This design was run with modified .lib files in place of the original ASAP7 PDK's. Gate delays, capacitances and power were changed (see the excerpt below), so these are not the results of the original ASAP7. The PDK's .lef, .gds and wire RC files are unchanged.

==> src/rtl/glb_ld_addr_gen_pkg.sv <==
// Shared GLB load-path parameters, FSM state encoding and the shadowed transfer configuration.
// Latency: n/a (types, constants and one combinational helper only).
// Backpressure: n/a.
package glb_ld_addr_gen_pkg;

    localparam int LOOP_LEVEL          = 4;
    localparam int GLB_ADDR_WIDTH      = 22;
    localparam int MAX_NUM_WORDS_WIDTH = 21;
    localparam int MAX_STRIDE_WIDTH    = 11;
    localparam int QUEUE_DEPTH         = 4;
    localparam int BANK_BYTE_OFFSET    = 3;   // 64-bit bank word = 8 bytes
    localparam int CGRA_BYTE_OFFSET    = 1;   // 16-bit CGRA word = 2 bytes

    localparam int BANK_DATA_WIDTH  = 8 << BANK_BYTE_OFFSET;
    localparam int CGRA_DATA_WIDTH  = 8 << CGRA_BYTE_OFFSET;
    localparam int WORD_SEL_WIDTH   = BANK_BYTE_OFFSET - CGRA_BYTE_OFFSET;
    localparam int WORDS_PER_BANK   = 1 << WORD_SEL_WIDTH;
    localparam int DIM_WIDTH        = 3;
    localparam int CREDIT_WIDTH     = $clog2(QUEUE_DEPTH + 1);

    typedef enum logic [1:0] {
        LD_IDLE  = 2'd0,
        LD_ISSUE = 2'd1,
        LD_DRAIN = 2'd2,
        LD_DONE  = 2'd3
    } ld_state_t;

    typedef struct packed {
        logic [GLB_ADDR_WIDTH-1:0]                             start_addr;
        logic [DIM_WIDTH-1:0]                                  num_dim;
        logic [LOOP_LEVEL-1:0][MAX_NUM_WORDS_WIDTH-1:0]        dim_range;
        logic [LOOP_LEVEL-1:0][MAX_STRIDE_WIDTH-1:0]           stride;
    } ld_cfg_t;

    // A transfer with no active dims, or with any active dim of zero
    // iterations, produces no words at all.
    function automatic logic ld_cfg_is_empty(input ld_cfg_t cfg);
        logic empty;
        empty = (cfg.num_dim == '0);
        for (int d = 0; d < LOOP_LEVEL; d++) begin
            if ((DIM_WIDTH'(d) < cfg.num_dim) && (cfg.dim_range[d] == '0)) begin
                empty = 1'b1;
            end
        end
        return empty;
    endfunction

endpackage

==> src/rtl/glb_ld_addr_gen_if.sv <==
// Bank read request/response channel plus the CGRA-facing word stream of the GLB load path.
// Latency: n/a (signal bundle). master = address generator, slave = arbiter/bank/CGRA side.
// Backpressure: rd_req_ready stalls requests; responses and the CGRA stream have no backpressure.
interface glb_ld_addr_gen_if;
    import glb_ld_addr_gen_pkg::*;

    logic                       rd_req_valid;
    logic [GLB_ADDR_WIDTH-1:0]  rd_req_addr;
    logic                       rd_req_ready;
    logic                       rd_rsp_valid;
    logic [BANK_DATA_WIDTH-1:0] rd_rsp_data;
    logic [CGRA_DATA_WIDTH-1:0] data_g2f;
    logic                       data_valid_g2f;

    modport master (
        output rd_req_valid,
        output rd_req_addr,
        input  rd_req_ready,
        input  rd_rsp_valid,
        input  rd_rsp_data,
        output data_g2f,
        output data_valid_g2f
    );

    modport slave (
        input  rd_req_valid,
        input  rd_req_addr,
        output rd_req_ready,
        output rd_rsp_valid,
        output rd_rsp_data,
        input  data_g2f,
        input  data_valid_g2f
    );

endinterface

==> src/rtl/glb_ld_offset_fifo.sv <==
// Small synchronous FIFO remembering the CGRA-word offset of each outstanding bank read.
// Latency: pop_dat shows the head entry combinationally; a push is visible one cycle later.
// Backpressure: push ignored when full, pop ignored when empty.
// Ports: clk/reset, push/push_dat, pop/pop_dat, full, empty.
module glb_ld_offset_fifo
    import glb_ld_addr_gen_pkg::*;
#(
    parameter int WIDTH = WORD_SEL_WIDTH,
    parameter int DEPTH = QUEUE_DEPTH
) (
    input  logic             clk,
    input  logic             reset,
    input  logic             push,
    input  logic [WIDTH-1:0] push_dat,
    input  logic             pop,
    output logic [WIDTH-1:0] pop_dat,
    output logic             full,
    output logic             empty
);
    localparam int PTR_W = (DEPTH > 1) ? $clog2(DEPTH) : 1;
    localparam int CNT_W = $clog2(DEPTH + 1);

    logic [WIDTH-1:0] mem [DEPTH];
    logic [PTR_W-1:0] wr_ptr;
    logic [PTR_W-1:0] rd_ptr;
    logic [CNT_W-1:0] count;
    logic             do_push;
    logic             do_pop;

    assign full    = (count == CNT_W'(DEPTH));
    assign empty   = (count == '0);
    assign do_push = push && !full;
    assign do_pop  = pop && !empty;
    assign pop_dat = mem[rd_ptr];

    always_ff @(posedge clk) begin
        if (reset) begin
            wr_ptr <= '0;
            rd_ptr <= '0;
            count  <= '0;
        end else begin
            if (do_push) begin
                wr_ptr <= (wr_ptr == PTR_W'(DEPTH - 1)) ? '0 : wr_ptr + PTR_W'(1);
            end
            if (do_pop) begin
                rd_ptr <= (rd_ptr == PTR_W'(DEPTH - 1)) ? '0 : rd_ptr + PTR_W'(1);
            end
            if (do_push && !do_pop) begin
                count <= count + CNT_W'(1);
            end else if (do_pop && !do_push) begin
                count <= count - CNT_W'(1);
            end
        end
    end

    // Storage needs no reset: an entry is only ever read after being written.
    always_ff @(posedge clk) begin
        if (do_push) begin
            mem[wr_ptr] <= push_dat;
        end
    end

endmodule

==> src/rtl/glb_ld_addr_gen.sv <==
// GLB load address generator: walks a nested loop issuing bank reads, unpacks each bank word to one CGRA word.
// Latency: first request the cycle after start; data_g2f one cycle after the matching rd_rsp_valid.
// Backpressure: request held while rd_req_ready=0; stall or zero credits (QUEUE_DEPTH outstanding) drop valid.
// Ports: clk/reset; cfg_* shadowed at start_pulse; stall; busy/done_pulse status; ld_if = request, response and CGRA stream.
module glb_ld_addr_gen
    import glb_ld_addr_gen_pkg::*;
(
    input  logic                                      clk,
    input  logic                                      reset,
    input  logic [GLB_ADDR_WIDTH-1:0]                 cfg_start_addr,
    input  logic [DIM_WIDTH-1:0]                      cfg_num_dim,
    input  logic [LOOP_LEVEL*MAX_NUM_WORDS_WIDTH-1:0] cfg_range,
    input  logic [LOOP_LEVEL*MAX_STRIDE_WIDTH-1:0]    cfg_stride,
    input  logic                                      start_pulse,
    input  logic                                      stall,
    output logic                                      busy,
    output logic                                      done_pulse,
    glb_ld_addr_gen_if.master                         ld_if
);
    // Offsets count CGRA words; one bit fewer than the byte address suffices
    // since the sum is shifted left by one and wraps modulo the address space.
    localparam int OFF_W = GLB_ADDR_WIDTH - CGRA_BYTE_OFFSET;

    ld_state_t state;
    ld_state_t state_nxt;
    ld_cfg_t   cfg_in;
    ld_cfg_t   cfg_q;

    logic [MAX_NUM_WORDS_WIDTH-1:0] idx     [LOOP_LEVEL];
    logic [MAX_NUM_WORDS_WIDTH-1:0] idx_nxt [LOOP_LEVEL];
    logic [OFF_W-1:0]               off     [LOOP_LEVEL];
    logic [OFF_W-1:0]               off_nxt [LOOP_LEVEL];
    logic [OFF_W-1:0]               off_sum;
    logic                           last_req;

    logic [CREDIT_WIDTH-1:0]        credits;
    logic                           start_accept;
    logic                           fire;
    logic                           rsp_pop;
    logic                           fifo_full;
    logic                           fifo_empty;
    logic [WORD_SEL_WIDTH-1:0]      rsp_word_sel;
    logic [WORDS_PER_BANK-1:0][CGRA_DATA_WIDTH-1:0] rsp_words;

    // Byte address bit 0 is meaningless for 16-bit words; num_dim beyond the
    // implemented depth behaves as the full depth.
    assign cfg_in.start_addr = {cfg_start_addr[GLB_ADDR_WIDTH-1:1], 1'b0};
    assign cfg_in.num_dim    = (cfg_num_dim > DIM_WIDTH'(LOOP_LEVEL)) ?
                               DIM_WIDTH'(LOOP_LEVEL) : cfg_num_dim;
    assign cfg_in.dim_range  = cfg_range;
    assign cfg_in.stride     = cfg_stride;

    assign start_accept = (state == LD_IDLE) && start_pulse;
    assign fire         = ld_if.rd_req_valid && ld_if.rd_req_ready;
    assign rsp_pop      = ld_if.rd_rsp_valid && !fifo_empty;
    assign rsp_words    = ld_if.rd_rsp_data;

    // Odometer step: dim0 advances; a dim at its last iteration wraps to zero
    // and carries into the next active dim. last_req marks the final point.
    always_comb begin
        logic carry;
        carry    = 1'b1;
        last_req = 1'b1;
        for (int d = 0; d < LOOP_LEVEL; d++) begin
            idx_nxt[d] = idx[d];
            off_nxt[d] = off[d];
            if (DIM_WIDTH'(d) < cfg_q.num_dim) begin
                if (idx[d] != (cfg_q.dim_range[d] - MAX_NUM_WORDS_WIDTH'(1))) begin
                    last_req = 1'b0;
                    if (carry) begin
                        idx_nxt[d] = idx[d] + MAX_NUM_WORDS_WIDTH'(1);
                        off_nxt[d] = off[d] + OFF_W'(cfg_q.stride[d]);
                        carry      = 1'b0;
                    end
                end else if (carry) begin
                    idx_nxt[d] = '0;
                    off_nxt[d] = '0;
                end
            end
        end
    end

    always_comb begin
        off_sum = '0;
        for (int d = 0; d < LOOP_LEVEL; d++) begin
            off_sum = off_sum + off[d];
        end
    end

    assign ld_if.rd_req_addr = cfg_q.start_addr + {off_sum, 1'b0};

    // Next state and state-decoded outputs. Credits and FIFO occupancy move
    // together, so the full term never changes the result; it guards the push.
    always_comb begin
        state_nxt          = state;
        busy               = 1'b0;
        done_pulse         = 1'b0;
        ld_if.rd_req_valid = 1'b0;
        case (state)
            LD_IDLE: begin
                if (start_pulse) begin
                    state_nxt = ld_cfg_is_empty(cfg_in) ? LD_DONE : LD_ISSUE;
                end
            end
            LD_ISSUE: begin
                busy               = 1'b1;
                ld_if.rd_req_valid = !stall && (credits != '0) && !fifo_full;
                if (fire && last_req) begin
                    state_nxt = LD_DRAIN;
                end
            end
            LD_DRAIN: begin
                busy = 1'b1;
                if (fifo_empty) begin
                    state_nxt = LD_DONE;
                end
            end
            LD_DONE: begin
                busy       = 1'b1;
                done_pulse = 1'b1;
                state_nxt  = LD_IDLE;
            end
            default: begin
                state_nxt = LD_IDLE;
            end
        endcase
    end

    always_ff @(posedge clk) begin
        if (reset) begin
            state                <= LD_IDLE;
            cfg_q                <= '0;
            credits              <= CREDIT_WIDTH'(QUEUE_DEPTH);
            ld_if.data_g2f       <= '0;
            ld_if.data_valid_g2f <= 1'b0;
            for (int d = 0; d < LOOP_LEVEL; d++) begin
                idx[d] <= '0;
                off[d] <= '0;
            end
        end else begin
            state <= state_nxt;

            if (start_accept) begin
                cfg_q <= cfg_in;
                for (int d = 0; d < LOOP_LEVEL; d++) begin
                    idx[d] <= '0;
                    off[d] <= '0;
                end
            end else if (fire) begin
                for (int d = 0; d < LOOP_LEVEL; d++) begin
                    idx[d] <= idx_nxt[d];
                    off[d] <= off_nxt[d];
                end
            end

            if (fire && !rsp_pop) begin
                credits <= credits - CREDIT_WIDTH'(1);
            end else if (rsp_pop && !fire) begin
                credits <= credits + CREDIT_WIDTH'(1);
            end

            // A response with nothing outstanding (e.g. left over from before
            // a reset) is dropped here and never reaches the CGRA.
            ld_if.data_valid_g2f <= rsp_pop;
            if (rsp_pop) begin
                ld_if.data_g2f <= rsp_words[rsp_word_sel];
            end
        end
    end

    glb_ld_offset_fifo #(
        .WIDTH (WORD_SEL_WIDTH),
        .DEPTH (QUEUE_DEPTH)
    ) u_offset_fifo (
        .clk      (clk),
        .reset    (reset),
        .push     (fire),
        .push_dat (ld_if.rd_req_addr[BANK_BYTE_OFFSET-1:CGRA_BYTE_OFFSET]),
        .pop      (rsp_pop),
        .pop_dat  (rsp_word_sel),
        .full     (fifo_full),
        .empty    (fifo_empty)
    );

endmodule

==> src/flat_wrapper.sv <==
// flat-port wrapper written by rule: the top's interface ports become plain ports
module glb_ld_addr_gen_flat import glb_ld_addr_gen_pkg::*;
  (clk, reset, cfg_start_addr, cfg_num_dim, cfg_range, cfg_stride, start_pulse, stall, busy, done_pulse, ld_if_rd_req_valid, ld_if_rd_req_addr, ld_if_rd_req_ready, ld_if_rd_rsp_valid, ld_if_rd_rsp_data, ld_if_data_g2f, ld_if_data_valid_g2f);
  glb_ld_addr_gen_if ld_if_i ();
  input  logic clk;
  input  logic reset;
  input  logic [GLB_ADDR_WIDTH-1:0] cfg_start_addr;
  input  logic [DIM_WIDTH-1:0] cfg_num_dim;
  input  logic [LOOP_LEVEL*MAX_NUM_WORDS_WIDTH-1:0] cfg_range;
  input  logic [LOOP_LEVEL*MAX_STRIDE_WIDTH-1:0] cfg_stride;
  input  logic start_pulse;
  input  logic stall;
  output logic busy;
  output logic done_pulse;
  output wire logic [$bits(ld_if_i.rd_req_valid)-1:0] ld_if_rd_req_valid;
  output wire logic [$bits(ld_if_i.rd_req_addr)-1:0] ld_if_rd_req_addr;
  input wire logic [$bits(ld_if_i.rd_req_ready)-1:0] ld_if_rd_req_ready;
  input wire logic [$bits(ld_if_i.rd_rsp_valid)-1:0] ld_if_rd_rsp_valid;
  input wire logic [$bits(ld_if_i.rd_rsp_data)-1:0] ld_if_rd_rsp_data;
  output wire logic [$bits(ld_if_i.data_g2f)-1:0] ld_if_data_g2f;
  output wire logic [$bits(ld_if_i.data_valid_g2f)-1:0] ld_if_data_valid_g2f;
  assign ld_if_rd_req_valid = ld_if_i.rd_req_valid;
  assign ld_if_rd_req_addr = ld_if_i.rd_req_addr;
  assign ld_if_i.rd_req_ready = ld_if_rd_req_ready;
  assign ld_if_i.rd_rsp_valid = ld_if_rd_rsp_valid;
  assign ld_if_i.rd_rsp_data = ld_if_rd_rsp_data;
  assign ld_if_data_g2f = ld_if_i.data_g2f;
  assign ld_if_data_valid_g2f = ld_if_i.data_valid_g2f;
  glb_ld_addr_gen u_core (.clk(clk), .reset(reset), .cfg_start_addr(cfg_start_addr), .cfg_num_dim(cfg_num_dim), .cfg_range(cfg_range), .cfg_stride(cfg_stride), .start_pulse(start_pulse), .stall(stall), .busy(busy), .done_pulse(done_pulse), .ld_if(ld_if_i));
endmodule
==> config.mk <==
export PLATFORM = asap7
export DESIGN_NAME = glb_ld_addr_gen_flat
export DESIGN_NICKNAME = d
export VERILOG_FILES = /design/src/rtl/glb_ld_addr_gen_pkg.sv /design/src/rtl/glb_ld_addr_gen_if.sv /design/src/rtl/glb_ld_offset_fifo.sv /design/src/rtl/glb_ld_addr_gen.sv /design/src/flat_wrapper.sv
export SDC_FILE = /design/constraint.sdc
export NUM_CORES = 1
export LEC_CHECK = 0
export ABC_CLOCK_PERIOD_IN_PS = 570
export BUFFER_PORTS_ARGS = -buffer_cell BUFx2_ASAP7_75t_R
export CORE_MARGIN = 1
export CORE_UTILIZATION = 40
export CORNER = TC
export DETAILED_ROUTE_END_ITERATION = 8
export HOLD_SLACK_MARGIN = 2.0
export SETUP_SLACK_MARGIN = 2.0
export SLEW_MARGIN = 20
export SYNTH_ARGS = -nofsm -noshare
export SYNTH_HDL_FRONTEND = slang
export SYNTH_HIERARCHICAL = 1
export SYNTH_MINIMUM_KEEP_SIZE = 0
export SYNTH_SLANG_ARGS = --single-unit
export TC_NLDM_LIB_FILES = /design/modified/asap7sc7p5t_AO_RVT_TT_nldm_211120.lib /design/modified/asap7sc7p5t_INVBUF_RVT_TT_nldm_220122.lib /design/modified/asap7sc7p5t_OA_RVT_TT_nldm_211120.lib /design/modified/asap7sc7p5t_SIMPLE_RVT_TT_nldm_211120.lib /design/modified/asap7sc7p5t_SEQ_RVT_TT_nldm_220123.lib
==> constraint.sdc <==
# times in ps, capacitances in fF
create_clock -name clk -period 570 [get_ports clk]
set_clock_uncertainty 5 [all_clocks]
set_input_delay 28.5 -clock clk [delete_from_list [all_inputs] [get_ports clk]]
set_output_delay 28.5 -clock clk [all_outputs]
set_load 0.5 [all_outputs]
==> asap7_excerpts/config.mk <==
# Excerpt of asap7/config.mk
# A value set with ?= is a default, which the design's own settings replace.
export DONT_USE_CELLS          = *x1p*_ASAP7* *xp*_ASAP7*
export DONT_USE_CELLS          += SDF* ICG*
export IO_PLACER_H             ?= M4
export IO_PLACER_V             ?= M5
export MIN_ROUTING_LAYER       ?= M2
export MIN_CLK_ROUTING_LAYER   ?= M4
export MAX_ROUTING_LAYER       ?= M7
==> asap7_excerpts/tech.lef <==
# Excerpt of asap7/lef/asap7_tech_1x_201209.lef
LAYER M2
  TYPE ROUTING ;
  DIRECTION HORIZONTAL ;
  WIDTH 0.018 ;
  PITCH 0.045 0.036 ;
END M2
LAYER M3
  TYPE ROUTING ;
  DIRECTION VERTICAL ;
  PITCH 0.036 ;
  WIDTH 0.018 ;
END M3
LAYER M4
  TYPE ROUTING ;
  DIRECTION HORIZONTAL ;
  PITCH 0.048 ;
  WIDTH 0.024 ;
END M4
LAYER M5
  TYPE ROUTING ;
  DIRECTION VERTICAL ;
  PITCH 0.048 ;
  WIDTH 0.024 ;
END M5
LAYER M6
  TYPE ROUTING ;
  DIRECTION HORIZONTAL ;
  PITCH 0.064 ;
  WIDTH 0.032 ;
END M6
LAYER M7
  TYPE ROUTING ;
  DIRECTION VERTICAL ;
  PITCH 0.064 ;
  WIDTH 0.032 ;
  TYPE ROUTING ;
  DIRECTION VERTICAL ;
END M7
# Excerpt of asap7/lef/asap7sc7p5t_28_R_1x_220121a.lef
SITE asap7sc7p5t
  CLASS CORE ;
  SIZE 0.054 BY 0.270 ;
END asap7sc7p5t
==> asap7_excerpts/setRC.tcl <==
# Excerpt of asap7/setRC.tcl
# Resistance in kohm and capacitance in fF, per um of wire. Final timing uses extracted values instead.
set_layer_rc -layer M2 -resistance 4.62311E-02 -capacitance 1.84542E-01
set_layer_rc -layer M3 -resistance 3.63251E-02 -capacitance 1.53955E-01
set_layer_rc -layer M4 -resistance 2.03083E-02 -capacitance 1.89434E-01
set_layer_rc -layer M5 -resistance 1.93005E-02 -capacitance 1.71593E-01
set_layer_rc -layer M6 -resistance 1.18619E-02 -capacitance 1.76146E-01
set_layer_rc -layer M7 -resistance 1.25311E-02 -capacitance 1.47030E-01
set_wire_rc -signal -resistance 3.23151E-02 -capacitance 1.73323E-01
set_wire_rc -clock -resistance 5.13971E-02 -capacitance 1.44549E-01
==> asap7_excerpts/modified/cells.lib <==
/* modified .lib: these are not the original PDK's values */
/* An excerpt, not the whole library; the values are the modified ones that the flow read. It holds,
   for a selection of cell families, the type with the most total area after synthesis of the first
   run. It also covers part of the worst setup path after layout of the first run. Some of that
   path's arcs have their delay table, with only the index points near the path's slews and loads.
   Where several tables fit an arc's edges, the slowest sets its delay; tables that set no delay on
   this path are left out. The other tables are samples, cut to their first index points. All files
   have the units and conditions of the first. Other cells, attributes and tables are omitted. */
/* /design/modified/asap7sc7p5t_AO_RVT_TT_nldm_211120.lib (modified) */
library (asap7sc7p5t_AO_RVT_TT_nldm_211120) {
  delay_model : table_lookup;
  capacitive_load_unit (1,ff);
  leakage_power_unit : "1pW";
  time_unit : "1ps";
  voltage_unit : "1V";
  nom_voltage : 0.7;
  lu_table_template (delay_template_7x7_x1) {
    variable_1 : input_net_transition;
    variable_2 : total_output_net_capacitance;
  }
  power_lut_template (power_template_7x7_x1) {
    variable_1 : input_transition_time;
    variable_2 : total_output_net_capacitance;
  }
  cell (AO221x1_ASAP7_75t_R) {
    area : 0.1458;
    pin (Y) {
      direction : output;
      function : "(A1 * A2) + (B1 * B2) + (C)";
      timing () {
        related_pin : "A2";
        timing_sense : positive_unate;
        timing_type : combinational;
        when : "(A1 * B1 * !B2 * !C)";
        cell_fall (delay_template_7x7_x1) {
          index_1 ("10, 20, 40");
          index_2 ("0.72, 1.44, 2.88");
          values ( \
            "30.4251, 33.9829, 39.8635", \
            "32.6304, 36.193, 42.085", \
            "36.4759, 40.0508, 45.9438" \
          );
        }
      }
    }
    pin (A1) {
      direction : input;
      capacitance : 0.514382;
    }
    pin (A2) {
      direction : input;
      capacitance : 0.476991;
    }
    pin (B1) {
      direction : input;
      capacitance : 0.564441;
    }
    pin (B2) {
      direction : input;
      capacitance : 0.5286;
    }
    pin (C) {
      direction : input;
      capacitance : 0.525007;
    }
  }
  cell (AO22x1_ASAP7_75t_R) {
    area : 0.13122;
    leakage_power () {
      value : 94.3205;
    }
    pin (Y) {
      direction : output;
      function : "(A1 * A2) + (B1 * B2)";
      internal_power () {
        related_pin : "B2";
        when : "(!A1 * !A2 * B1)";
        rise_power (power_template_7x7_x1) {
          index_1 ("5, 10");
          index_2 ("0.72, 1.44, 2.88");
          values ( \
            "0.0778117, 0.0810007, 0.0840188", \
            "0.07569, 0.0785535, 0.081639" \
          );
        }
      }
    }
    pin (A1) {
      direction : input;
      capacitance : 0.406882;
    }
    pin (A2) {
      direction : input;
      capacitance : 0.445348;
    }
    pin (B1) {
      direction : input;
      capacitance : 0.432656;
    }
    pin (B2) {
      direction : input;
      capacitance : 0.461552;
    }
  }
}
/* /design/modified/asap7sc7p5t_INVBUF_RVT_TT_nldm_220122.lib (modified) */
library (asap7sc7p5t_INVBUF_RVT_TT_nldm_211120) {
  lu_table_template (delay_template_7x7_x1) {
    variable_1 : input_net_transition;
    variable_2 : total_output_net_capacitance;
  }
  cell (BUFx2_ASAP7_75t_R) {
    area : 0.0729;
    leakage_power () {
      value : 70.9415;
    }
    pin (Y) {
      direction : output;
      function : "A";
    }
    pin (A) {
      direction : input;
      capacitance : 0.448794;
    }
  }
  cell (BUFx3_ASAP7_75t_R) {
    area : 0.08748;
    pin (Y) {
      direction : output;
      function : "A";
      timing () {
        related_pin : "A";
        timing_sense : positive_unate;
        timing_type : combinational;
        cell_fall (delay_template_7x7_x1) {
          index_1 ("10, 20, 40");
          index_2 ("1.44, 2.88, 5.76");
          values ( \
            "10.8164, 12.1342, 14.3509", \
            "12.9933, 14.2995, 16.504", \
            "16.6549, 18.029, 20.3066" \
          );
        }
      }
    }
    pin (A) {
      direction : input;
      capacitance : 0.528856;
    }
  }
  cell (INVx1_ASAP7_75t_R) {
    area : 0.04374;
    leakage_power () {
      value : 26.6026;
    }
    pin (Y) {
      direction : output;
      function : "!A";
    }
    pin (A) {
      direction : input;
      capacitance : 0.51454;
    }
  }
  cell (INVx2_ASAP7_75t_R) {
    area : 0.05832;
    pin (Y) {
      direction : output;
      function : "!A";
      timing () {
        related_pin : "A";
        timing_sense : negative_unate;
        timing_type : combinational;
        cell_rise (delay_template_7x7_x1) {
          index_1 ("10, 20, 40");
          index_2 ("1.44, 2.88");
          values ( \
            "5.1332, 6.93619", \
            "6.86383, 9.1879", \
            "9.21872, 12.4518" \
          );
        }
      }
    }
    pin (A) {
      direction : input;
      capacitance : 0.990032;
    }
  }
}
/* /design/modified/asap7sc7p5t_OA_RVT_TT_nldm_211120.lib (modified) */
library (asap7sc7p5t_OA_RVT_TT_nldm_211120) {
  lu_table_template (delay_template_7x7_x1) {
    variable_1 : input_net_transition;
    variable_2 : total_output_net_capacitance;
  }
  cell (OA211x2_ASAP7_75t_R) {
    area : 0.11664;
    pin (Y) {
      direction : output;
      function : "(A1 * B * C) + (A2 * B * C)";
      timing () {
        related_pin : "B";
        timing_sense : positive_unate;
        timing_type : combinational;
        when : "(A1 * A2 * C)";
        cell_fall (delay_template_7x7_x1) {
          index_1 ("10, 20");
          index_2 ("1.44, 2.88");
          values ( \
            "33.5202, 37.1991", \
            "36.5236, 40.1847" \
          );
        }
      }
    }
    pin (A1) {
      direction : input;
      capacitance : 0.375831;
    }
    pin (A2) {
      direction : input;
      capacitance : 0.398019;
    }
    pin (B) {
      direction : input;
      capacitance : 0.303235;
    }
    pin (C) {
      direction : input;
      capacitance : 0.31143;
    }
  }
  cell (OAI21x1_ASAP7_75t_R) {
    area : 0.11664;
    leakage_power () {
      value : 88.2536;
    }
    pin (Y) {
      direction : output;
      function : "(!A1 * !A2) + (!B)";
    }
    pin (A1) {
      direction : input;
      capacitance : 0.856548;
    }
    pin (A2) {
      direction : input;
      capacitance : 0.733423;
    }
    pin (B) {
      direction : input;
      capacitance : 0.963031;
    }
  }
}
/* /design/modified/asap7sc7p5t_SIMPLE_RVT_TT_nldm_211120.lib (modified) */
library (asap7sc7p5t_SIMPLE_RVT_TT_nldm_211120) {
  lu_table_template (delay_template_7x7_x1) {
    variable_1 : input_net_transition;
    variable_2 : total_output_net_capacitance;
  }
  power_lut_template (power_template_7x7_x1) {
    variable_1 : input_transition_time;
    variable_2 : total_output_net_capacitance;
  }
  cell (AND3x1_ASAP7_75t_R) {
    area : 0.08748;
    leakage_power () {
      value : 105.798;
    }
    pin (Y) {
      direction : output;
      function : "(A * B * C)";
    }
    pin (A) {
      direction : input;
      capacitance : 0.572062;
    }
    pin (B) {
      direction : input;
      capacitance : 0.536425;
    }
    pin (C) {
      direction : input;
      capacitance : 0.535721;
    }
  }
  cell (AND4x1_ASAP7_75t_R) {
    area : 0.10206;
    pin (Y) {
      direction : output;
      function : "(A * B * C * D)";
      timing () {
        related_pin : "B";
        timing_sense : positive_unate;
        timing_type : combinational;
        cell_fall (delay_template_7x7_x1) {
          index_1 ("10, 20, 40");
          index_2 ("1.44, 2.88, 5.76");
          values ( \
            "10.8065, 13.549, 18.8347", \
            "12.7262, 15.4614, 20.7628", \
            "15.6972, 18.5091, 23.8289" \
          );
        }
      }
    }
    pin (A) {
      direction : input;
      capacitance : 0.576781;
    }
    pin (B) {
      direction : input;
      capacitance : 0.535945;
    }
    pin (C) {
      direction : input;
      capacitance : 0.532825;
    }
    pin (D) {
      direction : input;
      capacitance : 0.550746;
    }
  }
  cell (FAx1_ASAP7_75t_R) {
    area : 0.20412;
    leakage_power () {
      value : 173.995;
    }
    pin (CON) {
      direction : output;
      function : "(!A * !B) + (!A * !CI) + (!B * !CI)";
      timing () {
        related_pin : "A";
        timing_sense : negative_unate;
        timing_type : combinational;
        when : "(B * !CI)";
        cell_rise (delay_template_7x7_x1) {
          index_1 ("10, 20");
          index_2 ("1.44, 2.88");
          values ( \
            "24.1214, 34.312", \
            "26.7213, 36.9524" \
          );
        }
      }
    }
    pin (SN) {
      direction : output;
      function : "(A * B * !CI) + (A * !B * CI) + (!A * B * CI) + (!A * !B * !CI)";
    }
    pin (A) {
      direction : input;
      capacitance : 1.8635;
    }
    pin (B) {
      direction : input;
      capacitance : 2.03664;
    }
    pin (CI) {
      direction : input;
      capacitance : 1.52435;
    }
  }
  cell (NAND2x1_ASAP7_75t_R) {
    area : 0.08748;
    leakage_power () {
      value : 99.4467;
    }
    pin (Y) {
      direction : output;
      function : "(!A) + (!B)";
      timing () {
        related_pin : "A";
        timing_sense : negative_unate;
        timing_type : combinational;
        cell_rise (delay_template_7x7_x1) {
          index_1 ("5, 10");
          index_2 ("0.72, 1.44");
          values ( \
            "5.60363, 7.2043", \
            "6.52995, 8.18316" \
          );
        }
      }
    }
    pin (A) {
      direction : input;
      capacitance : 1.01989;
    }
    pin (B) {
      direction : input;
      capacitance : 1.02004;
    }
  }
  cell (NOR2x1_ASAP7_75t_R) {
    area : 0.08748;
    leakage_power () {
      value : 70.574;
    }
    pin (Y) {
      direction : output;
      function : "(!A * !B)";
      timing () {
        related_pin : "B";
        timing_sense : negative_unate;
        timing_type : combinational;
        cell_rise (delay_template_7x7_x1) {
          index_1 ("10, 20");
          index_2 ("0.72, 1.44, 2.88");
          values ( \
            "9.90772, 12.984, 18.7398", \
            "12.5235, 16.1417, 22.0555" \
          );
        }
      }
    }
    pin (A) {
      direction : input;
      capacitance : 1.0314;
    }
    pin (B) {
      direction : input;
      capacitance : 1.0477;
    }
  }
  cell (OR3x1_ASAP7_75t_R) {
    area : 0.08748;
    leakage_power () {
      value : 109.653;
    }
    pin (Y) {
      direction : output;
      function : "(A) + (B) + (C)";
      timing () {
        related_pin : "A";
        timing_sense : positive_unate;
        timing_type : combinational;
        cell_fall (delay_template_7x7_x1) {
          index_1 ("5, 10, 20");
          index_2 ("0.72, 1.44, 2.88");
          values ( \
            "21.1116, 24.0591, 28.9298", \
            "21.9642, 24.9127, 29.7679", \
            "24.3178, 27.2592, 32.1085" \
          );
        }
      }
    }
    pin (A) {
      direction : input;
      capacitance : 0.585594;
    }
    pin (B) {
      direction : input;
      capacitance : 0.547531;
    }
    pin (C) {
      direction : input;
      capacitance : 0.547815;
    }
  }
  cell (TIELOx1_ASAP7_75t_R) {
    area : 0.04374;
    leakage_power () {
      value : 1.29136;
    }
    pin (L) {
      direction : output;
      function : "0";
    }
  }
  cell (XNOR2x2_ASAP7_75t_R) {
    area : 0.16038;
    leakage_power () {
      value : 146.653;
    }
    pin (Y) {
      direction : output;
      function : "(A * B) + (!A * !B)";
      timing () {
        related_pin : "B";
        timing_sense : negative_unate;
        timing_type : combinational;
        when : "!A";
        cell_rise (delay_template_7x7_x1) {
          index_1 ("5, 10");
          index_2 ("1.44, 2.88");
          values ( \
            "19.4586, 21.7373", \
            "20.5188, 22.7823" \
          );
        }
      }
      internal_power () {
        related_pin : "B";
        when : "!A";
        rise_power (power_template_7x7_x1) {
          index_1 ("5, 10, 20");
          index_2 ("1.44, 2.88, 5.76");
          values ( \
            "0.342784, 0.34827, 0.353662", \
            "0.340012, 0.345271, 0.350465", \
            "0.335931, 0.34119, 0.34668" \
          );
        }
      }
    }
    pin (A) {
      direction : input;
      capacitance : 0.933749;
    }
    pin (B) {
      direction : input;
      capacitance : 0.902734;
    }
  }
}
/* /design/modified/asap7sc7p5t_SEQ_RVT_TT_nldm_220123.lib (modified) */
library (asap7sc7p5t_SEQ_RVT_TT_nldm_220123) {
  lu_table_template (delay_template_7x7) {
    variable_1 : input_net_transition;
    variable_2 : total_output_net_capacitance;
  }
  power_lut_template (passive_power_template_7x1) {
    variable_1 : input_transition_time;
  }
  cell (DFFHQNx1_ASAP7_75t_R) {
    area : 0.2916;
    leakage_power () {
      value : 227.44;
    }
    pin (QN) {
      direction : output;
      function : "IQN";
      timing () {
        related_pin : "CLK";
        timing_sense : non_unate;
        timing_type : rising_edge;
        cell_fall (delay_template_7x7) {
          index_1 ("5, 10");
          index_2 ("1.44, 2.88, 5.76");
          values ( \
            "41.0096, 47.7454, 57.8107", \
            "42.4169, 49.1533, 59.2189" \
          );
        }
      }
    }
    pin (CLK) {
      direction : input;
      capacitance : 0.469989;
      internal_power () {
        when : "(!D * !QN)";
        fall_power (passive_power_template_7x1) {
          index_1 ("5, 10");
          values ( \
            "0.372994, 0.370763" \
          );
        }
      }
    }
    pin (D) {
      direction : input;
      capacitance : 0.553234;
    }
    ff (IQN,IQNN) {
      clocked_on : "CLK";
      next_state : "!D";
    }
  }
}
(results with the modified .lib)
# The excerpt's cells in the synthesized netlist of the first run
[synth_cell_usage]
columns = ["cell_type", "count", "total_area_um2"]
rows = [
  ["DFFHQNx1", 359, 104.684],
  ["XNOR2x2", 176, 28.227],
  ["AO22x1", 157, 20.602],
  ["INVx1", 409, 17.890],
  ["AND3x1", 149, 13.035],
  ["OAI21x1", 91, 10.614],
  ["FAx1", 51, 10.410],
  ["NAND2x1", 119, 10.410],
  ["BUFx2", 141, 10.279],
  ["OA211x2", 85, 9.914],
  ["OR3x1", 85, 7.436],
  ["NOR2x1", 61, 5.336],
  ["AND4x1", 28, 2.858],
  ["AO221x1", 16, 2.333],
  ["BUFx3", 4, 0.350],
  ["INVx2", 1, 0.058],
  ["TIELOx1", 1, 0.044],
  ["other types (28)", 681, 78.280],
  ["all cells", 2614, 332.759],
]

# Cell delays on the worst setup path of the routed design of the first run
# With extracted wires. A load is pins plus wire; the timer also models wire resistance, so a delay can differ from the table's value at that load.
[layout_launch]
path_kind = "register to output"
launch_clock_arrival_ps = 54.0
[layout_arcs]
columns = ["cell_type", "arc", "edge_in_out", "wire_delay_in_ps", "in_slew_ps", "output_load_fF", "cell_delay_ps"]
rows = [
  ["DFFHQNx1", "CLK->QN", "rise->fall", 0.0, 8.1, 1.71, 43.1],
  ["INVx2", "A->Y", "fall->rise", 0.2, 22.1, 2.46, 8.8],
  ["FAx1", "A->SN", "rise->rise", 0.1, 10.2, 0.72, 32.7],
  ["INVx1", "A->Y", "rise->fall", 0.1, 31.3, 1.92, 11.0],
  ["FAx1", "A->CON", "fall->rise", 0.1, 12.9, 1.74, 27.0],
  ["FAx1", "CON->SN", "rise->fall", 0.0, 44.3, 0.57, 16.0],
  ["BUFx3", "A->Y", "fall->fall", 0.0, 20.5, 1.19, 12.8],
  ["OR3x1", "A->Y", "fall->fall", 0.1, 4.5, 1.69, 24.8],
  ["INVx2", "A->Y", "fall->rise", 0.1, 15.4, 2.30, 7.2],
  ["FAx1", "CI->CON", "rise->fall", 0.2, 8.9, 1.23, 16.6],
  ["BUFx3", "A->Y", "fall->fall", 0.0, 25.6, 0.86, 13.5],
  ["XNOR2x2", "B->Y", "fall->rise", 0.1, 4.2, 0.97, 18.5],
  ["[2 not listed]", "n/a", "n/a", "n/a", "n/a", "n/a", "n/a"],
  ["MAJx2", "C->Y", "fall->fall", 0.2, 10.7, 3.96, 30.8],
  ["MAJx2", "A->Y", "fall->fall", 0.8, 20.1, 1.59, 27.7],
  ["AO221x1", "A2->Y", "fall->fall", 0.1, 11.5, 0.48, 29.6],
  ["AND2x2", "A->Y", "fall->fall", 0.0, 10.3, 1.35, 12.1],
  ["AO221x1", "A1->Y", "fall->fall", 0.2, 5.5, 2.25, 35.3],
  ["AO221x1", "A2->Y", "fall->fall", 0.3, 22.9, 0.77, 33.4],
  ["AND4x1", "B->Y", "fall->fall", 0.1, 12.3, 2.18, 12.5],
  ["OR3x1", "A->Y", "fall->fall", 0.2, 10.6, 1.85, 26.4],
  ["OA211x2", "B->Y", "fall->fall", 0.1, 16.5, 1.38, 35.3],
  ["NOR2x1", "B->Y", "fall->rise", 0.1, 13.8, 0.57, 10.2],
  ["AO221x1", "A2->Y", "rise->rise", 0.0, 11.5, 0.77, 27.6],
  ["BUFx3", "A->Y", "rise->rise", 0.1, 13.6, 0.67, 10.0],
]
[layout_path_end]
arrival_ps = 631.3
required_time_ps = 536.5
setup_slack_ps = -94.8

(results with the modified .lib)
==> flow_results.org, run 1 <==
** Routing
- M3 layer wire length in the routed design :: between 3 and 4 mm
- M4 WL :: 535 um
- Routed signal wires occupy layers up through M5.
- In the routed layout, each cell is associated on average with a via count of approximately 7.
- In the final routing, the length of wire on M2 measures about 3 mm.
- The detailed router finished its first iteration with just over 500 violations.
- Summing over every cut layer, the via total after detailed routing is roughly 25k.
- The detail route stage leaves a number of antenna-violating nets equal to 0.
- Dividing the detail-routed wire length by the instance count gives approximately 2.1 um.
- Before antenna repair, the detailed router went through 4 iterations.
- DRC violation count after routing :: 0
- Wires add up to 7.41 mm.

** Timing
- Setup violations remaining at the end of the flow were counted as 7.
- Upper clock frequency limit :: about 1.5 GHz
- The number of endpoints with negative hold slack in the final report is 0.
- Final hold slack :: 5.87 ps
- For the pin with the worst max-slew slack, the measured transition is slightly below 200 ps.
- The routed design could run at a clock period as short as about 660 ps.
- Setup WS post-layout :: -94.8 ps
- Headroom to the max-slew limit came out at between 30% and 40%.
- Final Slew Violations :: 0
- Of the available clock period, the critical path in the final layout requires 117%.
- Setup repair after global routing could not meet its margin everywhere.

** Yosys
- Post-synthesis cell count :: ~2.6k
- The mapped netlist covers approximately 330 um^2.
- Part of the Yosys area used for sequential elements :: about a third
- For this run, the leading register cell type out of synthesis is DFFHQNx1_ASAP7_75t_R.
- Synth Net Count :: 2888
- Register bit count reported by yosys :: approximately 360
- The share of synthesized area in the top cell type comes to roughly a third.
- Share of flip-flops with an asynchronous set or reset after synthesis :: 0%
- Average cell area after synthesis :: 0.127 um^2
- Biggest area consumer among synthesized cells :: DFFHQNx1_ASAP7_75t_R
- Synth top area cells :: DFFHQNx1_ASAP7_75t_R, XNOR2x2_ASAP7_75t_R, AO22x1_ASAP7_75t_R
- Number of distinct library cells after synthesis :: 45
- Total of warnings raised by yosys :: 34

** Setup path
- Critical path required time :: roughly 540 ps
- Launch point of the critical path :: u_core/off[3][1]
- CP Capture Type :: primary output
- Reg-to-reg setup timing slack :: between 15 and 20 ps
- The worst setup path is launched from a register.
- By startpoint and endpoint, the worst setup path is classified as register to primary output.
- Crit-path max FO :: 4
- Endpoint arrival time on the critical path :: ~630 ps
- R2R Path Start :: u_core/off[0][0]

** Die
- Standard-cell rows :: ~110
- Effective utilization at floorplan :: between 40% and 50%
- Die area :: roughly 950 um^2
- The die is 30.8 um tall.
- CORE AREA :: ~800 um^2
- Count of boundary I/O pins :: 265
- The die is roughly 30 um wide.

** GRT
- Remaining global-route overflow :: 0
- First-pass GRT wire length :: 11.8 mm
- The number of global-route vias before repair is approximately 24k.
- GRT Util Overall :: 9.23%
- Entering global routing, the biggest net connects between 150 and 200 pins.

** Flow run
- Across the run, the number of max-cap violations was 0.

** Placement
- Post-detailed-placement half-perimeter wirelength :: between 5 and 6 mm
- Buffers on Ports :: 262
- OpenSTA, run right after detailed placement, puts the worst setup slack at -48.0 ps.
- At the end of routability-driven placement, the weighted congestion stood at 0.557.

** Clock network
- In this run the number of H-tree levels came out at 1.
- Worst-case clock buffer depth :: 3
- Clock-pin slew was measured on the worst setup and hold paths at 11 ps.
- Clock insertion delay at the later pin of the skew report :: around 56 ps
- Number of buffers added by the clock tree synthesis step :: 26
- Clock tree from TritonCTS :: done
- Number of clock sinks :: between 300 and 400
- Clock tree synthesis selected as its root buffer the cell BUFx8_ASAP7_75t_R.

** Cells and area
- In the layout the commonest cells are BUFx2_ASAP7_75t_R, INVx1_ASAP7_75t_R, DFFHQNx1_ASAP7_75t_R.
- Most frequent standard cell in the layout excluding fill and tap cells :: BUFx2_ASAP7_75t_R
- The net count of the finished layout is approximately 3.6k.
- Layout cell share with drive strength beyond 1 :: around 46%
- Antenna diodes :: 0
- Synthesis-to-layout area growth :: 20.4%

** Power
- Power spread over the standard cell area amounts to 3960 nW/um^2.
- Total design power :: roughly 0.0016 W
- IR analysis of the VDD net gives a maximum drop of between 2 and 2.5 mV.
- For this design the static power due to leakage is between 300 and 400 nW.

** Worst hold path
- The startpoint identified for the worst hold timing path is cfg_range[12].
- The min-delay analysis places its worst path in the category input port to register.

** Run status
- Result of the run :: finished, violations left
- The checks that failed: setup timing.
layer usage:
metal | vias to the layer above | GRT usage [%]
M1 | 10100 | -
M2 | 13600 | 21.0
M3 | 1073 | 19.6
M4 | 159 | 2.22
M5 | 0 | 1.81
M6 | 0 | 0
M7 | - | 0
state kept, by name, indices dropped and copies added (netlist names), named ones only:
signal and count:
u_core/cfg_q 152, u_core/idx 84, u_core/off 84, u_core/u_offset_fifo/count 3, u_core/u_offset_fifo/mem 8, u_core/state 2
u_core/u_offset_fifo/rd_ptr 2, u_core/credits 3, u_core/ld_if.data_g2f 16, u_core/ld_if.data_valid_g2f 1, u_core/u_offset_fifo/wr_ptr 2
per-stage QoR:
stage / TNS, ps / area (um^2) / std cells / util [%]
finish: -361 / 400 / 3566 / 48.6
detailed placement: -121 / 362 / 3146 / 44.0
floorplan: -65.3 / 333 / 2614 / -
CTS: -417 / 399 / 3557 / 48.5
global route: -618 / 400 / 3566 / 48.6
global placement: -96.8 / 362 / 3146 / 44.0
layout make-up:
cell class	instances	area [um^2]
fill	4154	423
multi-input combinational	1695	199
sequential	359	105
timing repair buffer	788	60.6
inverter	410	18.0
clock buffer	34	8.94
tap	266	7.76
clock inverter	13	1.49
tie	1	0.0437
cell usage after synthesis, drive strengths merged, types with 2 or more instances:
cell type	n
AO211	5
XOR2	76
XNOR2	176
OR2	58
NAND3	6
OA21	72
OA31	5
NAND2	121
AND2	87
AO32	6
AND5	22
MAJ	76
BUF	149
DFFHQN	359
AOI22	8
AO21	121
AOI21	31
AOI211	9
OR3	85
AO221	16
OA22	6
FA	51
OR4	42
OA211	85
OA222	3
AND4	28
AOI221	3
INV	410
NOR3	8
AND3	149
OAI22	10
OA33	2
OAI21	91
NOR2	61
OR5	17
AO22	157
path summary, 6_finish.rpt:
kind,to,depth (start not counted)
max,ld_if_rd_req_addr[20],24
min,u_core/cfg_q[56],4
max reg2reg,u_core/off[0][20],21
min reg2reg,u_core/off[3][10],1
worst max-delay path: stages, from the launching register on:
cell	delay, ps
DFFHQNx1_ASAP7_75t_R	43
INVx2_ASAP7_75t_R	9
FAx1_ASAP7_75t_R	33
INVx1_ASAP7_75t_R	11
FAx1_ASAP7_75t_R	43
BUFx3_ASAP7_75t_R	13
OR3x1_ASAP7_75t_R	25
INVx2_ASAP7_75t_R	7
FAx1_ASAP7_75t_R	17
BUFx3_ASAP7_75t_R	13
XNOR2x2_ASAP7_75t_R	19
XNOR2x2_ASAP7_75t_R	25
MAJx2_ASAP7_75t_R	26
MAJx2_ASAP7_75t_R	31
MAJx2_ASAP7_75t_R	28
AO221x1_ASAP7_75t_R	30
AND2x2_ASAP7_75t_R	12
AO221x1_ASAP7_75t_R	35
AO221x1_ASAP7_75t_R	33
AND4x1_ASAP7_75t_R	13
OR3x1_ASAP7_75t_R	26
OA211x2_ASAP7_75t_R	35
NOR2x1_ASAP7_75t_R	10
AO221x1_ASAP7_75t_R	28
BUFx3_ASAP7_75t_R	10
where the power goes:
group          internal [W]  switching (W)
Combinational      0.000237       0.000250
Clock              0.000225       0.000281
Sequential         0.000539      0.0000519
kinds of logic after synthesis:
logic type / share of synthesized area [%]
xor+xnor: 12.1
buf+inv: 8.75
compound gates: 22.5
other cells: 0.0131
fa+ha+maj: 6.13
simple gates: 19.0
flops: 31.5
timing repair:
| item | 4_1_cts | 5_1_grt |
|---|---|---|
| hold endpoints to repair | 164 | 2 |
| resized for setup | 3 | 3 |
| hold buffers | 362 | 2 |
| setup buffers | 2 | 5 |
| endpoints found under the setup margin | 9 | 11 |
| pin swaps | 17 | 17 |
Power figures use the tool's default switching activity.
==> inputs of run 2 (changes only) <==
--- a/config.mk
+++ b/config.mk
@@ -7,11 +7,11 @@
 export LEC_CHECK = 0
 export ABC_CLOCK_PERIOD_IN_PS = 570
 export BUFFER_PORTS_ARGS = -buffer_cell BUFx2_ASAP7_75t_R
-export CORE_MARGIN = 1
-export CORE_UTILIZATION = 40
+export CORE_UTILIZATION = 45
 export CORNER = TC
 export DETAILED_ROUTE_END_ITERATION = 8
 export HOLD_SLACK_MARGIN = 2.0
+export PLACE_DENSITY = 0.68
 export SETUP_SLACK_MARGIN = 2.0
 export SLEW_MARGIN = 20
 export SYNTH_ARGS = -nofsm -noshare
(results with the modified .lib)
==> flow_results.org, run 2 (synthesized netlist as in run 1, its figures left out) <==
** Placement
- Worst setup slack before clock tree synthesis :: -47.0 ps
- Post-detailed-placement half-perimeter wirelength :: roughly 5.4 mm
- Buffers on Ports :: 262
- Final weighted congestion in routability-driven placement :: around 0.56
- Post-DP Area :: between 300 and 400 um^2
- Counting tap cells, the placed design contains a total of about 3.1k instances.

** Setup path
- For flop-to-flop paths, the worst setup slack is approximately 19 ps.
- Data on the critical path is required at its endpoint by 537 ps.
- Type of the worst setup path :: register to primary output
- CP Capture Type :: primary output
- The worst setup path is launched from a register.
- For the worst setup path, the data arrival time is roughly 620 ps.
- R2R Path Start :: u_core/cfg_q[0]
- Crit-path max FO :: 4
- The endpoint identified for the worst register-to-register timing path is u_core/off[0][20].
- Counting cells, the worst reg-to-reg path comes to 21.

** Cells and area
- Layout cell share with drive strength beyond 1 :: roughly 45%
- Cell Count, Final, Fillers Out :: 3493
- Leaving out fill and tap cells, the most frequent cell in the layout is BUFx2_ASAP7_75t_R.
- NumNets Final :: about 3.5k
- Summing all flip-flop and latch instances after layout gives between 100 and 150 um^2.
- The register with the most flip-flops in the layout has roughly 150 of them.
- Final std cell area, no fill :: around 400 um^2
- The repair_antennas step left the layout with diodes totalling 0.
- Largest register by flop count :: u_core/cfg_q
- Synthesis-to-layout area growth :: 18.8%
- Number of filler instances in the final layout :: around 3.7k
- Largest regs :: u_core/cfg_q: 152 flops, u_core/idx: 84 flops, u_core/off: 84 flops
- In the layout the commonest cells are BUFx2_ASAP7_75t_R, INVx1_ASAP7_75t_R, DFFHQNx1_ASAP7_75t_R.
- Final Util :: between 50 and 60%
- Summing all multi-input logic gate instances after layout gives approximately 200 um^2.

** GRT
- GRT Util Overall :: under 10%
- Remaining global-route overflow :: 0
- Entering global routing, the biggest net connects 156 pins.
- First-pass GRT wire length :: 11.5 mm
- The number of global-route vias before repair was between 20k and 25k.

** Timing
- Ratio of final minimum period to clock period :: 115%
- Setup violation total in the final timing report :: 6
- The number of endpoints with negative hold slack in the final report is 0.
- RSZ-0062 raised after global routing :: true
- The worst path in the final design needs a cycle of 653 ps, including I/O delays and setup.
- Upper clock frequency limit :: about 1.5 GHz
- Final Slew Violations :: 0
- Worst Max-Slew Pin Slew :: 193 ps
- Setup WS post-layout :: -83.5 ps
- In this run the tightest slew margin relative to its limit is 39.8%.

** Routing
- After detailed routing, the average wire length per cell comes to slightly above 2 um.
- Once detail routing completed, the nets flagged for antenna violations numbered 0.
- Ratio of routed vias to standard cells :: ~7.1
- Aggregate routed wire length :: between 7 and 8 mm
- DR pass1 iterations :: 4
- DRC violation count after routing :: 0
- Via count :: roughly 25k
- After the first detailed-routing iteration, the DRC count stood at ~540.

** Power
- Leak pwr :: 297 nW
- Max VDD drop :: 1.93 mV
- Total power divided by cell area :: a little under 4000 nW/um^2
- After layout, the design draws a total of between 0.0015 and 0.002 W.

** Die
- After floorplanning, the core was divided into 100 placement rows.
- The floorplan step defined a die boundary enclosing approximately 850 um^2.
- The total area inside the core boundary comes to roughly 730 um^2.
- Once the floorplan was initialized, standard cells occupied a little under half of the core.
- Die Span X :: 29.2 um
- The die is approximately 29 um tall.
- In this run the count of I/O pins placed on the die edge is about 270.

** Run status
- Result of the run :: finished, violations left
- Violated checks :: setup timing

** Clock network
- TritonCTS built the clock tree.
- In this run, CTS created clock tree buffers numbering 26.
- Htree depth :: 1
- After clock tree synthesis, the clock-pin slew on the worst setup and hold paths is between 9 and 10 ps.
- Clock latency on the worst-skew pair, taken at its later pin, is between 50 and 60 ps.
- Worst-case clock buffer depth :: 3
- In this run the clock root is driven by a BUFx8_ASAP7_75t_R.
- For this design, the sink count on the clock tree is between 300 and 400.

** Worst hold path
- WHS Endpoint :: u_core/cfg_q[25]
- Hold crit path type :: input port to register
- The worst hold path begins at cfg_stride[25].
- Number of cells on the worst hold path :: 4

** Flow run
- Max-cap violations :: 0
run 2: changes by cell type in the layout (fill, tap and decap cells not counted), sizes merged:
cell / previous run / this run
BUF: 822 / 765
INV: 421 / 420
run 2: report_power, final:
group	leakage [nW]	internal, W	switching [W]	total, W
combinational	211	0.000227	0.000246	0.000473
clock	7.78	0.000223	0.000280	0.000503
sequential	78.6	0.000540	0.0000521	0.000592
run 2: layout make-up:
| cell class | count | area share, % |
|---|---|---|
| multi-input cells | 1695 | 50.3 |
| flip-flops and latches | 359 | 26.5 |
| repair buffers | 732 | 14.2 |
| inverters | 410 | 4.56 |
| clock buffers | 33 | 2.23 |
| well taps | 251 | 1.85 |
| clock inverters | 12 | 0.365 |
| tie cells | 1 | 0.0111 |
run 2: how the worst max path moves through the flow:
stage          slack [ps]  cells after the start              from                     to
6_report              -83                     23  u_core/off[3][1]  ld_if_rd_req_addr[20]
5_1_grt              -110                     23  u_core/off[1][1]  ld_if_rd_req_addr[20]
4_1_cts               -92                     23  u_core/off[1][1]  ld_if_rd_req_addr[20]
3_5_place_dp          -47                     23  u_core/off[2][1]  ld_if_rd_req_addr[20]
3_3_place_gp          -40                     22  u_core/off[2][1]  ld_if_rd_req_addr[20]
2_1_floorplan         -34                     18  u_core/off[2][3]  ld_if_rd_req_addr[20]
run 2: layer usage:
metal | vias up | GRT usage, % | wire (um)
M7 | - | 0 | 0
M6 | 0 | 0 | 0
M5 | 0 | 1.92 | 192
M4 | 170 | 2.21 | 544
M3 | 1073 | 21.3 | 3620
M2 | 13500 | 22.6 | 2820
M1 | 9984 | - | -
run 2: worst max-delay path, stage by stage (launching register included):
cell,delay (ps)
DFFHQNx1_ASAP7_75t_R,41
INVx1_ASAP7_75t_R,11
FAx1_ASAP7_75t_R,33
INVx1_ASAP7_75t_R,10
FAx1_ASAP7_75t_R,43
OR3x1_ASAP7_75t_R,32
INVx2_ASAP7_75t_R,7
FAx1_ASAP7_75t_R,17
MAJx2_ASAP7_75t_R,29
OA21x2_ASAP7_75t_R,22
OA21x2_ASAP7_75t_R,21
OR4x1_ASAP7_75t_R,39
BUFx3_ASAP7_75t_R,15
OAI21x1_ASAP7_75t_R,9
AOI221x1_ASAP7_75t_R,19
OA21x2_ASAP7_75t_R,27
AO221x1_ASAP7_75t_R,37
AO221x1_ASAP7_75t_R,33
AND4x1_ASAP7_75t_R,12
OR3x1_ASAP7_75t_R,26
AND3x1_ASAP7_75t_R,12
AO32x1_ASAP7_75t_R,29
AO221x1_ASAP7_75t_R,31
BUFx3_ASAP7_75t_R,11
run 2: what timing repair did:
action | in CTS | in global routing
setup endpoints to repair | 9 | 10
resized for setup | 3 | 2
hold buffers | 313 | 0
setup buffers | 13 | 5
hold endpoints to repair | 164 | 0
pin swaps | 21 | 22
run 2: metrics by stage:
step	hold slack (ps)	TNS [ps]
after floorplan	20.0	-65.3
after global placement	33.3	-88.7
after detailed placement	33.3	-105
after CTS	2.34	-365
after global routing	2.39	-499
final	6.44	-306
==> inputs of run 3 (changes only) <==
--- a/config.mk
+++ b/config.mk
@@ -16,7 +16,5 @@
 export SLEW_MARGIN = 20
 export SYNTH_ARGS = -nofsm -noshare
 export SYNTH_HDL_FRONTEND = slang
-export SYNTH_HIERARCHICAL = 1
-export SYNTH_MINIMUM_KEEP_SIZE = 0
 export SYNTH_SLANG_ARGS = --single-unit
 export TC_NLDM_LIB_FILES = /design/modified/asap7sc7p5t_AO_RVT_TT_nldm_211120.lib /design/modified/asap7sc7p5t_INVBUF_RVT_TT_nldm_220122.lib /design/modified/asap7sc7p5t_OA_RVT_TT_nldm_211120.lib /design/modified/asap7sc7p5t_SIMPLE_RVT_TT_nldm_211120.lib /design/modified/asap7sc7p5t_SEQ_RVT_TT_nldm_220123.lib
(results with the modified .lib)
==> flow_results.org, run 3 <==
** Cells and area
- Largest register by flop count :: u_core.cfg_q
- Cells fill 53.9% of the core in the end.
- The register with the most flip-flops in the layout has approximately 150 of them.
- Largest regs :: u_core.cfg_q: 152 flops, u_core.idx: 84 flops, u_core.off: 84 flops
- Leading cell types in the layout, fill and taps excluded :: BUFx2_ASAP7_75t_R, INVx1_ASAP7_75t_R, DFFHQNx1_ASAP7_75t_R
- Compared with the post-synthesis result, the final layout area differs by 18.8%.
- NumNets Final :: about 3.6k
- Most frequent standard cell in the layout excluding fill and tap cells :: BUFx2_ASAP7_75t_R
- Antenna diodes :: 0
- Layout cell share with drive strength beyond 1 :: 46.1%
- Final std cell area, no fill :: between 400 and 500 um^2

** Die
- In this run the core area contains between 100 and 150 standard-cell rows.
- The floorplan step defined a die boundary enclosing roughly 860 um^2.
- The initial utilization of the core area, before any placement, comes to 45.3%.
- Die Span X :: between 20 and 30 um
- CORE AREA :: 745 um^2
- Chip height :: 29.4 um
- Count of boundary I/O pins :: about 270

** Timing
- The number of pins with negative max-slew slack in the final report came to 0.
- Counting I/O delays and the setup requirement, the final critical path takes approximately 660 ps.
- Final-report hold violation count :: 0
- Setup_tns :: -386 ps
- In the post-route analysis, the smallest setup slack over all paths is -92.4 ps.
- Setup repair after global routing could not meet its margin everywhere.
- Max transition margin :: approximately 27%
- Worst Max-Slew Pin Slew :: 233 ps
- The worst path uses 116% of the clock period.
- Setup violation total in the final timing report :: 8
- Upper clock frequency limit :: ~1.5 GHz

** Yosys
- After synthesis, the share of flip-flops with an asynchronous set or reset is 0%.
- Part of the Yosys area used for sequential elements :: a little under a third
- Summed instance area of the synthesized netlist :: between 300 and 400 um^2
- Counting flops and latches in the post-synthesis netlist gives 359.
- Each instance of the synthesized netlist takes up on average about 0.13 um^2.
- Summing the areas of all and, or, nand and nor instances in the mapped netlist gives 21.3% of the synthesized area.
- Synthesis produced 2665 cells.
- Sorting the synthesized cells by how often they occur yields INVx1_ASAP7_75t_R, DFFHQNx1_ASAP7_75t_R, AND3x1_ASAP7_75t_R, XNOR2x2_ASAP7_75t_R, AO21x1_ASAP7_75t_R.
- Summed over its instances, the top area cell type makes up a little under a third of the synthesized netlist area.
- Share of synthesized cell area in full adder, half adder and majority cells :: around 6%
- Counting distinct cell types in the post-synthesis netlist gives 48.
- Synthesized-area fraction occupied by xor and xnor cells :: roughly an eighth
- Biggest area consumer among synthesized cells :: DFFHQNx1_ASAP7_75t_R
- For this run, the number of Yosys warnings is 1.
- The synthesized netlist devotes between 20% and 30% of its cell area to compound gates.
- Synth top area cells :: DFFHQNx1_ASAP7_75t_R, XNOR2x2_ASAP7_75t_R, AO22x1_ASAP7_75t_R
- Top flip-flop cell by instance count after synthesis :: DFFHQNx1_ASAP7_75t_R
- INVx1_ASAP7_75t_R is the most common cell in the netlist.
- After synthesis, the largest family of logic cells by area is compound AO/OA/AOI/OAI gates.
- Synthesis produced a netlist with a net count of roughly 2.9k.

** Setup path
- For this run, the slowest stage of the critical path takes 44 ps.
- STA puts the critical path data required time at around 540 ps.
- Critical path launch point type :: register
- The setup path with the least slack is of type register to primary output.
- The signal on the critical path passes through INVx2 -> FAx1 -> INVx1 -> FAx1 -> BUFx3 -> OR3x1 -> INVx2 -> FAx1 -> MAJx2 -> OA21x2 -> OA21x2 -> OR2x2 -> AO33x2 -> AO211x2 -> OA211x2 -> OA33x2 -> OA211x2 -> AO221x1 -> OA211x2 -> AOI211x1 -> AND2x2 -> BUFx3.
- At the worst endpoint, the arrival time is approximately 630 ps.
- Worst Path Buf+Inv :: 5
- For flop-to-flop paths, the worst setup slack is between 10 and 15 ps.
- Broken down by cell family, the worst path's largest delay share belongs to compound AO/OA/AOI/OAI gates.
- CP Capture Type :: primary output
- In this run the worst path has a maximum fanout of 3.
- Slowest cell on crit path :: FAx1_ASAP7_75t_R

** Routing
- DR pass1 iterations :: 4
- After detailed routing, the average wire length per cell comes to around 2.1 um.
- Dividing the detail-routed via count by the number of cells gives 7.26.
- Once detail routing completed, the nets flagged for antenna violations numbered 0.
- Via count :: 25.9k
- In the routed design, unresolved DRC markers number 0.
- The first routing iteration left 402 violations.
- Aggregate routed wire length :: 7.61 mm

** GRT
- The number of global-route vias before repair came to 25.2k.
- The first global-routing pass estimated roughly 12 mm of wire.
- Global routing used 10.4% of the available tracks across all layers.
- Maximum number of pins on one net before global-route repair :: 156
- Global routing finished with a remaining overflow of 0.

** Flow run
- Across the run, the number of max-cap violations was 0.

** Power
- Total power divided by cell area :: around 4800 nW/um^2
- Across the VDD grid, the largest voltage drop is 4.39 mV.
- Leak pwr :: 303 nW
- Total design power :: slightly below 0.002 W

** Clock network
- Clock insertion delay at the later pin of the skew report :: about 56 ps
- Clock input transition at the sequential cells of the worst setup and hold paths :: ~11 ps
- Buffers inserted during clock tree synthesis total 25.
- Number of clock sinks :: around 360
- Htree depth :: 1
- Clock tree from TritonCTS :: done
- The cell sitting at the root of the clock tree is a BUFx8_ASAP7_75t_R.
- The clock passes through at most 3 buffers.

** Placement
- Final weighted congestion in routability-driven placement :: 0.584
- Worst setup slack before clock tree synthesis :: -42.7 ps
- Summing all placed instances gives a cell area of approximately 360 um^2.
- The count of buffers added on input and output ports is 262.
- Post-detailed-placement half-perimeter wirelength :: about 5.5 mm

** Run status
- Violated checks :: setup timing
- The run finished, with violations left.

** Worst hold path
- The worst hold path belongs to the class input port to register.
run 3: layout make-up:
cell class	count	area, um^2
fill	3822	344
clock buffer	28	7.89
tie	1	0.0437
tap	253	7.38
clock inverter	16	1.56
inverter	369	16.2
multi-input combinational	1774	205
timing repair buffer	766	58.3
sequential	359	105
run 3: cells by family after synthesis:
family                   Yosys count
AO/OA/AOI/OAI                    620
XOR/XNOR                         251
adder cells (fa/ha/maj)          127
buffers and inverters            531
flip-flops                       359
other                              1
AND/OR/NAND/NOR                  776
run 3: worst min-delay path: stages:
cell and delay (ps):
BUFx2_ASAP7_75t_R 9, BUFx2_ASAP7_75t_R 10, BUFx2_ASAP7_75t_R 10, AO22x1_ASAP7_75t_R 17
run 3: repair_timing:
action | 4_1_cts | 5_1_grt
hold buffers | 363 | 0
endpoints found under the setup margin | 9 | 11
resized for setup | 15 | 2
pin swaps | 25 | 30
hold endpoints to repair | 156 | 0
setup buffers | 11 | 8
gates cloned | 0 | 0
run 3: worst paths after layout:
path,cells after the start,startpoint,end
max reg2reg,21,u_core.cfg_q[0],u_core.off[0][20]
min,4,cfg_range[30],u_core.cfg_q[74]
min reg2reg,1,u_core.off[0][10],u_core.off[0][10]
max,22,u_core.off[2][1],ld_if_rd_req_addr[21]
run 3: power by group:
part,internal (W),switching (W)
clock network,0.000203,0.000280
registers,0.000575,0.0000722
logic,0.000385,0.000406
run 3: per-stage QoR:
stage          hold WS, ps  instances
4_1_cts               2.19       3558
2_1_floorplan         32.1       2665
6_report              6.00       3566
3_5_place_dp          35.8       3140
3_3_place_gp          35.0       3140
5_1_grt               2.84       3566
run 3: per-layer routing:
layer  wire length, um  track usage [%]  part of all wire [%]
M4                 452             1.61                   5.9
M2                2850             22.3                    37
M6                   0                0                     0
M5                 285             2.38                   3.7
M7                   0                0                     0
M3                4030             23.7                    53
